**src/rtl/dbg_monitor.sv**
```systemverilog
// rtl/dbg_monitor.sv - CPU clock-enable generator, run/step/halt FSM and debug snapshot (option: DBG_AUTOSCAN_EN)
module dbg_monitor #(
    parameter int DIV_W  = 24,
    parameter int NCH    = 6,
    parameter int W      = 16,
    parameter int SCAN_W = 4
) (
    input  logic                       clk,
    input  logic                       rst_n,
    input  logic [$clog2(DIV_W+1)-1:0] div_shift,
    input  logic                       run,
    input  logic                       step,
    input  logic                       cpu_retired,
    input  logic                       cpu_halted,
    input  logic [$clog2(NCH)-1:0]     ch_sel,
    input  logic [NCH*W-1:0]           dbg_bus,
    output logic                       cpu_ce,
    output logic [W-1:0]               disp_word,
    output logic [$clog2(NCH)-1:0]     disp_ch,
    output logic [1:0]                 state_o
);

    localparam int SW = $clog2(DIV_W+1);
    localparam int CW = $clog2(NCH);
    localparam logic [CW-1:0] NCH_M1 = CW'(NCH-1);

    typedef enum logic [1:0] {
        ST_STOP = 2'd0,
        ST_RUN  = 2'd1,
        ST_STEP = 2'd2,
        ST_HALT = 2'd3
    } state_t;

    state_t           state;
    state_t           next_state;
    logic [DIV_W-1:0] div_cnt;
    logic [DIV_W-1:0] tick_mask;
    logic [SW-1:0]    shift_c;
    logic             tick;
    logic [CW-1:0]    idx;
    logic [W-1:0]     sel_word;
    logic             ce_d;
    logic             load;

    always_ff @(posedge clk or negedge rst_n) begin
        if (!rst_n) begin
            div_cnt <= '0;
        end else begin
            div_cnt <= div_cnt + 1'b1;
        end
    end

    // Low div_shift bits of the counter all ones marks the end of a period.
    always_comb begin
        shift_c   = (div_shift > SW'(DIV_W)) ? SW'(DIV_W) : div_shift;
        tick_mask = '0;
        for (int i = 0; i < DIV_W; i++) begin
            tick_mask[i] = (SW'(i) < shift_c);
        end
        tick = &(div_cnt | ~tick_mask);
    end

`ifdef DBG_AUTOSCAN_EN
    logic [SCAN_W-1:0] scan_cnt;
    logic [CW-1:0]     scan_idx;
    logic              unused_ch_sel;

    assign unused_ch_sel = ^ch_sel;

    always_ff @(posedge clk or negedge rst_n) begin
        if (!rst_n) begin
            scan_cnt <= '0;
            scan_idx <= '0;
        end else if (tick && (&div_cnt)) begin
            scan_cnt <= scan_cnt + 1'b1;
            if (&scan_cnt) begin
                scan_idx <= (scan_idx == NCH_M1) ? '0 : scan_idx + 1'b1;
            end
        end
    end

    assign idx = scan_idx;
`else
    assign idx = (ch_sel > NCH_M1) ? '0 : ch_sel;
`endif

    always_comb begin
        sel_word = '0;
        for (int k = 0; k < NCH; k++) begin
            if (idx == CW'(k)) begin
                sel_word = dbg_bus[k*W +: W];
            end
        end
    end

    always_ff @(posedge clk or negedge rst_n) begin
        if (!rst_n) begin
            state <= ST_STOP;
        end else begin
            state <= next_state;
        end
    end

    always_comb begin
        next_state = state;
        case (state)
            ST_STOP: begin
                if (run)       next_state = ST_RUN;
                else if (step) next_state = ST_STEP;
            end
            ST_RUN: begin
                if (cpu_halted) next_state = ST_HALT;
                else if (!run)  next_state = ST_STOP;
            end
            ST_STEP: begin
                if (cpu_halted)       next_state = ST_HALT;
                else if (cpu_retired) next_state = ST_STOP;
            end
            ST_HALT: begin
                if (!cpu_halted) next_state = ST_STOP;
            end
            default: next_state = ST_STOP;
        endcase
    end

    // A retire or halt seen this cycle suppresses the next pulse so the retiring pulse is the last.
    always_comb begin
        ce_d = 1'b0;
        load = 1'b0;
        case (state)
            ST_RUN:  ce_d = tick && !cpu_halted;
            ST_STEP: ce_d = tick && !cpu_halted && !cpu_retired;
            default: ce_d = 1'b0;
        endcase
        load = cpu_retired || (idx != disp_ch) ||
               ((next_state != state) && ((next_state == ST_STOP) || (next_state == ST_HALT)));
    end

    always_ff @(posedge clk or negedge rst_n) begin
        if (!rst_n) begin
            cpu_ce    <= 1'b0;
            disp_word <= '0;
            disp_ch   <= '0;
        end else begin
            cpu_ce <= ce_d;
            if (load) begin
                disp_word <= sel_word;
                disp_ch   <= idx;
            end
        end
    end

    assign state_o = state;

endmodule
```
**config.mk**
```make
export PLATFORM = asap7
export DESIGN_NAME = dbg_monitor
export DESIGN_NICKNAME = d
export VERILOG_FILES = /design/src/rtl/dbg_monitor.sv
export SDC_FILE = /design/constraint.sdc
export NUM_CORES = 1
export LEC_CHECK = 0
export BUFFER_PORTS_ARGS = -buffer_cell BUFx2_ASAP7_75t_R
export CAP_MARGIN = 15
export CORE_ASPECT_RATIO = 1.1
export CORE_MARGIN = 2
export CORE_UTILIZATION = 40
export CORNER = BC
export DETAILED_ROUTE_END_ITERATION = 6
export PLACE_DENSITY = 0.63
export SETUP_SLACK_MARGIN = 15.0
export SLEW_MARGIN = 20
export SYNTH_ARGS = -nofsm -noshare
export SYNTH_HDL_FRONTEND = slang
export SYNTH_SLANG_ARGS = --single-unit
```
**constraint.sdc**
```tcl
# times in ps, capacitances in fF
create_clock -name clk -period 698 [get_ports clk]
set_input_delay 0 -clock clk [delete_from_list [all_inputs] [get_ports clk]]
set_output_delay 0 -clock clk [all_outputs]
set_load 1 [all_outputs]
```
==> impl_metrics.ini, run 1 <==
[clock_network]
clockBufferDepth = 2
root_buffer = BUFx4
cts_max_level = 2
clk_latency_ps = 44
cts_tree = built
clk_pin_slew_worst_paths_ps = 19
cts_setup_buffers = 0
cts_made_buffers = 5
cts.repair.resized = 0
cts_sinks = 46

[die]
die_y_um = 15.6
rows = 42
core-area_um2 = 119
fp.dieW_um = 14.6
ios = 132
dieArea_um2 = 228
start_util = 0.413

[global_route]
grt_busiest_layer = M2
grt_util_m4 = 0.0529
grt_max_degree = 45
grt.overflow.total = 0
track_usage = 0.0759
first_global_vias = 4272
grt_pass1_wl_um = 2230
grt_use_m2 = 0.158
use_m3 = 0.127

[critical_path]
cp_num_buf_inv = 3
cp-endpoint = disp_word[15]$_DFFE_PN0P_
crit_start = ch_sel[2]
critPathKind = in -> reg
cp_common_cell = BUFx2
max_stage_delay_ps = 73
critPathCaptureType = register
arrival_ps = 324
cp_num_cells = 7
slowest_stage = INVx1
crit_family = buffers and inverters
r2r_cells = 5
path_cells = BUFx2 > INVx1 > OR3x1 > AO22x1 > NOR3x1 > OA31x2 > BUFx2
r2r_end = div_cnt[23]$_DFF_PN0_
rrSetupSlack_ps = 415
r2r_start = div_cnt[0]$_DFF_PN0_
cp_max_fo = 44
critPathLaunchType = primary input
cp.required_ps = 728

[synth]
syn_area_um2 = 49.3
yosys-top-cells-count = DFFASRHQNx1, AND2x2, AO21x1, OR4x1, INVx1
synth_most_common_cell = DFFASRHQNx1
syn_avg_cell_area_um2 = 0.136
synth_flop_cell = DFFASRHQNx1
seq_area_frac_synth = 0.354
ys_ff_latch = 46
synthArstFlopShare = 1.00
yosys_warnings = 1
synth_cell_types = 32
synth.area.top_cells = DFFASRHQNx1, AND2x2, AO22x1, OR4x1, AO21x1
synth_top_area_frac = 0.354
synthCells = 364
yosysTopAreaCell = DFFASRHQNx1

[drt]
routed_via_density = 6.92
drtPass1Iterations = 4
vias = 4514
drt_iter0_drc = 174
drc = 0
wl_um = 1460
antenna_left = 0
wl_per_cell_um = 2.24

[power_and_ir_drop]
total_power_uw = 224
switchingPower_uw = 78.5
power.internal_uw = 146
p_comb_frac = 0.405
cellPowerDensity_nw_per_um2 = 3420
p_seq_frac = 0.351
pwr-share-clk = 0.243
peakVddDrop_v = 0.00212
swShare = 0.350
p_leak_nw = 32.1

[place]
place_inst = 598
numPortBuffers = 131
dp_hpwl_um = 1160
place_congestion = 0.566

[timing]
fin_crit_sh = 0.420
whs_ps = 0.267
tns_ps = 0
tightest_slew_ps = 135
fmax_ghz = 3.41
skew_ps = 3.40
slew_viol_final = 0
relSlewSlack = 0.579
min_period_ps = 293
rsz0062_at_grt = no
hold_viol = 0
setup_viol = 0

[finish]
syn2layout_area_growth_pct = 32.8
final_nets = 677
nFillCells = 687
drive_gt1_frac = 0.507
layout.cells.non_filler = 652
antenna_cells = 0

[run_status]
status = complete, no violations

[job]
drv_cap = 0

[worst_hold_path]
hp-class = in -> async
==> routing by layer <==
metal	wire length [um]	vias up
M7	3	-
M6	0	4
M5	124	4
M4	231	87
M3	603	337
M2	495	2366
M1	-	1716
==> state kept, by name, indices dropped and copies added, names as in the netlist <==
signal     flops
disp_ch        3
disp_word     16
div_cnt       24
state_o        2
cpu_ce         1
==> how the worst min path moves through the flow <==
stage | end | depth (start not counted) | slack (ps)
2_1_floorplan | cpu_ce$_DFF_PN0_ | 0 | -17
3_3_place_gp | state_o[1]$_DFF_PN0_ | 2 | 22
3_5_place_dp | state_o[1]$_DFF_PN0_ | 2 | 21
4_1_cts | div_cnt[2]$_DFF_PN0_ | 3 | 0.3
5_1_grt | disp_word[13]$_DFFE_PN0P_ | 4 | 0.3
6_report | div_cnt[12]$_DFF_PN0_ | 3 | 0.3
==> cells by family (layout without fill, tap and decap cells) <==
group | after synthesis | after routing | share of synthesized area
other | 1 | 46 | 0.000887
XOR/XNOR | 16 | 16 | 0.0520
buffers and inverters | 54 | 213 | 0.0636
AO/OA/AOI/OAI | 126 | 126 | 0.302
AND/OR/NAND/NOR | 121 | 121 | 0.228
flip-flops | 46 | 46 | 0.354
==> power by group through the flow <==
stage | sequential (mW) | combinational [mW] | clock (mW)
after floorplan | 0.0805 | 0.0554 | 0
after global placement | 0.0809 | 0.0819 | 0
after detailed placement | 0.0809 | 0.0826 | 0
after CTS | 0.0788 | 0.0912 | 0.0552
after global routing | 0.0791 | 0.0959 | 0.0582
final | 0.0788 | 0.0909 | 0.0545
==> final cells by class <==
type | count | area [um^2] | area share
multi-input combinational | 263 | 28.7 | 0.438
sequential | 46 | 17.4 | 0.266
timing repair buffer | 177 | 12.9 | 0.197
tap | 84 | 2.45 | 0.0374
tie | 46 | 2.01 | 0.0307
inverter | 28 | 1.22 | 0.0187
clock buffer | 6 | 0.583 | 0.00891
clock inverter | 2 | 0.160 | 0.00245
==> timing repair <==
| item | CTS | global route |
|---|---|---|
| endpoints found under the hold margin | 65 | 0 |
| hold buffers | 46 | 0 |
| endpoints found under the setup margin | 0 | 0 |
==> tightest hold or removal path, cell delays in order <==
cell and delay, ps:
BUFx2 10, BUFx2 11, BUFx2 41
==> placed cells by master, fill, tap and decap left out <==
cell type / netlist / final
INVx3: 0 / 1
OA211x2: 4 / 4
INVx1: 28 / 28
NOR3x1: 1 / 1
OR4x2: 1 / 1
OA33x2: 1 / 1
AND4x1: 3 / 3
AO221x1: 12 / 12
TIEHIx1: 1 / 46
OR2x2: 6 / 6
AOI21x1: 2 / 2
OR5x1: 1 / 1
OAI22x1: 1 / 1
AO222x2: 4 / 4
XOR2x2: 16 / 16
OAI21x1: 8 / 8
BUFx2: 25 / 178
AO32x1: 6 / 6
AO21x1: 33 / 33
OR3x1: 14 / 14
NAND2x1: 3 / 3
OA31x2: 3 / 3
AOI221x1: 1 / 1
OR5x2: 1 / 1
INVx4: 0 / 1
OA21x2: 22 / 22
OR4x1: 30 / 30
AO22x1: 27 / 27
OA22x2: 2 / 2
AND3x1: 15 / 15
DFFASRHQNx1: 46 / 46
NOR2x1: 3 / 3
BUFx4: 0 / 5
AND2x2: 43 / 43
==> through the flow <==
stage	utilization	area, um^2	setup slack [ps]
2_1_floorplan	-	51.3	432
3_3_place_gp	0.514	61.4	384
3_5_place_dp	0.514	61.4	378
4_1_cts	0.548	65.5	412
5_1_grt	0.548	65.5	389
6_report	0.548	65.5	405
(Power assumes the default switching activity.)
==> run 2, diff against run 1 <==
Settings changed: PLACE_DENSITY 0.63 to 0.65.
Clock period 698 ps to 264 ps, I/O delays scaled along.
==> impl_metrics.ini, run 2 (synthesis results as in run 1) <==
[run_status]
status = finished with violations
violations = negative hold slack

[finish]
final_nets = 695
largest_reg_flops = 24
largest_register = div_cnt
drive_gt1_frac = 0.524
layout_common_cells = BUFx2, DFFASRHQNx1, TIEHIx1, AND2x2, AO21x1
final_util = 0.563
final_common_cell = BUFx2
top_regs = div_cnt: 24 flops, disp_word: 16 flops, disp_ch: 3 flops
antenna_cells = 0
syn2layout_area_growth_pct = 36.3

[timing]
whs_ps = -0.793
slew_viol_final = 0
skew_ps = 3.08
tightest_slew_ps = 135
setup_viol = 0
hold_viol = 1
fin_crit_sh = 0.919
fmax_ghz = 4.12
tns_ps = 0
min_period_ps = 243
relSlewSlack = 0.578
rsz0062_at_grt = no

[global_route]
track_usage = 0.0717
grt_max_degree = 40
first_global_vias = 4284
grt.overflow.total = 0
grt_pass1_wl_um = 2170

[critical_path]
critPathCaptureType = register
cp_max_fo = 8
cp.required_ps = 294
crit_start = div_cnt[4]$_DFF_PN0_
arrival_ps = 273
critPathLaunchType = register
r2r_start = div_cnt[4]$_DFF_PN0_
critPathKind = reg -> reg

[place]
numPortBuffers = 131
place_congestion = 0.546
dp_hpwl_um = 1120

[drt]
top_layer_used = M5
drc = 0
drtPass1Iterations = 6
antenna_left = 0
wl_per_cell_um = 2.06
vias = 4442
wl_um = 1380
wl_m2_um = 445
m4_length_um = 237
wl_m3_um = 649
drt_iter0_drc = 143
routed_via_density = 6.63

[die]
die_y_um = 15.6
fp.dieW_um = 14.6
dieArea_um2 = 228
core-area_um2 = 119
ios = 132
rows = 42
start_util = 0.413

[power_and_ir_drop]
peakVddDrop_v = 0.00577
p_leak_nw = 34.0
cellPowerDensity_nw_per_um2 = 9360

[clock_network]
cts_tree = built
cts_made_buffers = 5
clk_latency_ps = 43
cts_sinks = 46
clk_pin_slew_worst_paths_ps = 20
cts_max_level = 2
root_buffer = BUFx4
clockBufferDepth = 2

[worst_hold_path]
hp-class = in -> async

[job]
drv_cap = 0
-- run 2: final timing paths --
check | end | slack, ps | cells past startpoint
worst max-delay path | div_cnt[23]$_DFF_PN0_ | 21 | 5
worst min-delay path | div_cnt[4]$_DFF_PN0_ | -0.8 | 3
worst max register to register | div_cnt[23]$_DFF_PN0_ | 21 | 5
worst min register to register | div_cnt[0]$_DFF_PN0_ | 48 | 1
max in group asynchronous | disp_word[6]$_DFFE_PN0P_ | 208 | 4
min in group clk | state_o[0]$_DFF_PN0_ | 1 | 4
-- run 2: cell type report --
cell class	count	area, um^2
fill	676	52.2
multi-input combinational	263	28.7
sequential	46	17.4
inverter	28	1.22
tie	46	2.01
clock buffer	8	0.991
tap	84	2.45
timing repair buffer	195	14.4
-- run 2: critical path, stage by stage (launching register included) --
cell         delay [ps]
DFFASRHQNx1          46
OR5x2                40
OR4x2                41
OR4x2                45
OR5x1                32
XOR2x2               24
-- run 2: report_power, final --
| group | internal (mW) | switching (mW) | total [mW] |
|---|---|---|---|
| Clock | 0.0928 | 0.0833 | 0.176 |
| Combinational | 0.136 | 0.109 | 0.245 |
| Sequential | 0.200 | 0.00804 | 0.208 |
-- run 2: stage by stage --
stage,power [mW],instance area (um^2),worst slack [ps],hold slack (ps),cells
4_1_cts,0.633,67.2,20.7,0.795,669
2_1_floorplan,0.359,51.3,4.29,-16.9,409
3_3_place_gp,0.433,62.4,20.7,20.5,610
6_report,0.629,67.2,21.4,-0.793,670
5_1_grt,0.653,67.2,15.8,1.30,670
3_5_place_dp,0.435,62.4,18.5,20.5,610
-- run 2: timing repair --
action                                  in CTS  in global routing
resized for setup                            1                  0
endpoints found under the setup margin       1                  1
endpoints found under the hold margin       64                  0
setup buffers                                0                  1
hold buffers                                51                  0
-- run 2: per-layer routing --
| metal | track usage | vias up |
|---|---|---|
| M1 | - | 1752 |
| M2 | 0.133 | 2309 |
| M3 | 0.145 | 323 |
| M4 | 0.0566 | 58 |
| M5 | 0.0168 | 0 |
| M6 | 0 | 0 |
| M7 | 0 | - |
==> run 3, diff against run 2 <==
Settings changed: CORE_UTILIZATION 40 to 47, PLACE_DENSITY 0.65 to 0.75.
==> impl_metrics.ini, run 3 (synthesis results as in run 1) <==
[critical_path]
critPathLaunchType = register
cp_num_buf_inv = 0
crit_family = simple AND/OR/NAND/NOR gates
r2r_end = div_cnt[23]$_DFF_PN0_
r2r_start = div_cnt[3]$_DFF_PN0_
slowest_stage = DFFASRHQNx1
rrSetupSlack_ps = 22
max_stage_delay_ps = 52
cp.required_ps = 294
critPathCaptureType = register
cp_max_fo = 8
r2r_cells = 5
arrival_ps = 273
path_cells = OR5x2 > OR4x2 > OR4x1 > OR5x1 > XOR2x2
critPathKind = reg -> reg

[drt]
drc = 0
drtPass1Iterations = 4
drt_iter0_drc = 88
m4_length_um = 236
antenna_left = 0
wl_um = 1420
routed_via_density = 6.92
wl_m3_um = 631
wl_m2_um = 427
vias = 4613
wl_per_cell_um = 2.13

[job]
drv_cap = 0

[timing]
rsz0062_at_grt = no
min_period_ps = 242
tns_ps = 0
whs_ps = 1.68
tightest_slew_ps = 102
skew_ps = 5.13
setup_viol = 0
relSlewSlack = 0.681
fin_crit_sh = 0.918
fmax_ghz = 4.13
hold_viol = 0
worst_slack_ps = 21.7
slew_viol_final = 0

[worst_hold_path]
hold_end = disp_word[4]$_DFFE_PN0P_
min_from = dbg_bus[52]
hp-class = in -> reg
min_path_cells = 4

[die]
dieArea_um2 = 203
core-area_um2 = 102
ios = 132
rows = 39
die_y_um = 14.7
start_util = 0.485
fp.dieW_um = 13.8

[place]
post-place-ws_ps = 28.4
numPortBuffers = 131
dp_hpwl_um = 1130
place_inst = 605
place_congestion = 0.576

[clock_network]
cts_max_level = 2
root_buffer = BUFx2
cts_sinks = 46
clockBufferDepth = 2
clk_latency_ps = 43
cts_made_buffers = 5
cts_tree = built
clk_pin_slew_worst_paths_ps = 32

[global_route]
first_global_vias = 4180
grt.overflow.total = 0
grt_max_degree = 31
grt_pass1_wl_um = 2160
track_usage = 0.0816

[run_status]
status = complete, no violations

[finish]
layout_common_cells = BUFx2, DFFASRHQNx1, TIEHIx1, AND2x2, AO21x1
final_nets = 698
drive_gt1_frac = 0.525
final_common_cell = BUFx2
largest_register = div_cnt
largest_reg_flops = 24
antenna_cells = 0
syn2layout_area_growth_pct = 35.9
layout.cells.non_filler = 667
top_regs = div_cnt: 24 flops, disp_word: 16 flops, disp_ch: 3 flops
nFillCells = 575

[power_and_ir_drop]
peakVddDrop_v = 0.00336
p_leak_nw = 33.8
cellPowerDensity_nw_per_um2 = 8990
## run 3: changes by cell type in the layout (fill, tap and decap cells not counted), sizes merged
cell and change:
BUF +2, INV +1
## run 3: per-layer routing
metal | vias up | share of wire | GRT usage
M7 | - | 0 | 0
M6 | 0 | 0 | 0
M5 | 0 | 0.089 | 0.0419
M4 | 92 | 0.17 | 0.0581
M3 | 382 | 0.44 | 0.154
M2 | 2381 | 0.30 | 0.150
M1 | 1758 | - | -
## run 3: worst max-delay path by stage
stage / to / startpoint / depth (start not counted)
global route: div_cnt[23]$_DFF_PN0_ / div_cnt[3]$_DFF_PN0_ / 5
detailed placement: div_cnt[23]$_DFF_PN0_ / div_cnt[3]$_DFF_PN0_ / 5
finish: div_cnt[23]$_DFF_PN0_ / div_cnt[3]$_DFF_PN0_ / 5
floorplan: div_cnt[23]$_DFF_PN0_ / div_cnt[0]$_DFF_PN0_ / 6
global placement: div_cnt[23]$_DFF_PN0_ / div_cnt[3]$_DFF_PN0_ / 5
CTS: div_cnt[23]$_DFF_PN0_ / div_cnt[3]$_DFF_PN0_ / 5
## run 3: area by class of cell
class | count | area [um^2] | share of cell area
Timing Repair Buffer | 198 | 14.6 | 0.218
Inverter | 28 | 1.22 | 0.0183
Clock buffer | 7 | 0.671 | 0.0100
Clock inverter | 1 | 0.102 | 0.00152
Multi-Input combinational cell | 263 | 28.7 | 0.428
Sequential cell | 46 | 17.4 | 0.260
Tie cell | 46 | 2.01 | 0.0300
Tap cell | 78 | 2.27 | 0.0339
## run 3: worst min-delay path, stage by stage
cell	delay, ps
BUFx2	10
AO221x1	15
AO32x1	15
OA21x2	17
## run 3: repair_timing
item	in CTS	in global routing
endpoints found under the hold margin	67	3
hold buffers	51	3
gates resized for setup	0	0
setup buffers	0	0
## run 3: through the flow
stage	cell area [um^2]	power [mW]	utilization
detailed placement	62.3	0.435	0.613
global route	67.1	0.624	0.659
floorplan	51.3	0.359	-
global placement	62.3	0.434	0.613
CTS	66.8	0.603	0.657
finish	67.1	0.603	0.659
## run 3: where the power goes
group | internal (mW) | switching [mW]
Combinational | 0.136 | 0.111
Sequential | 0.200 | 0.00787
Clock | 0.0598 | 0.0886
Total | 0.395 | 0.207
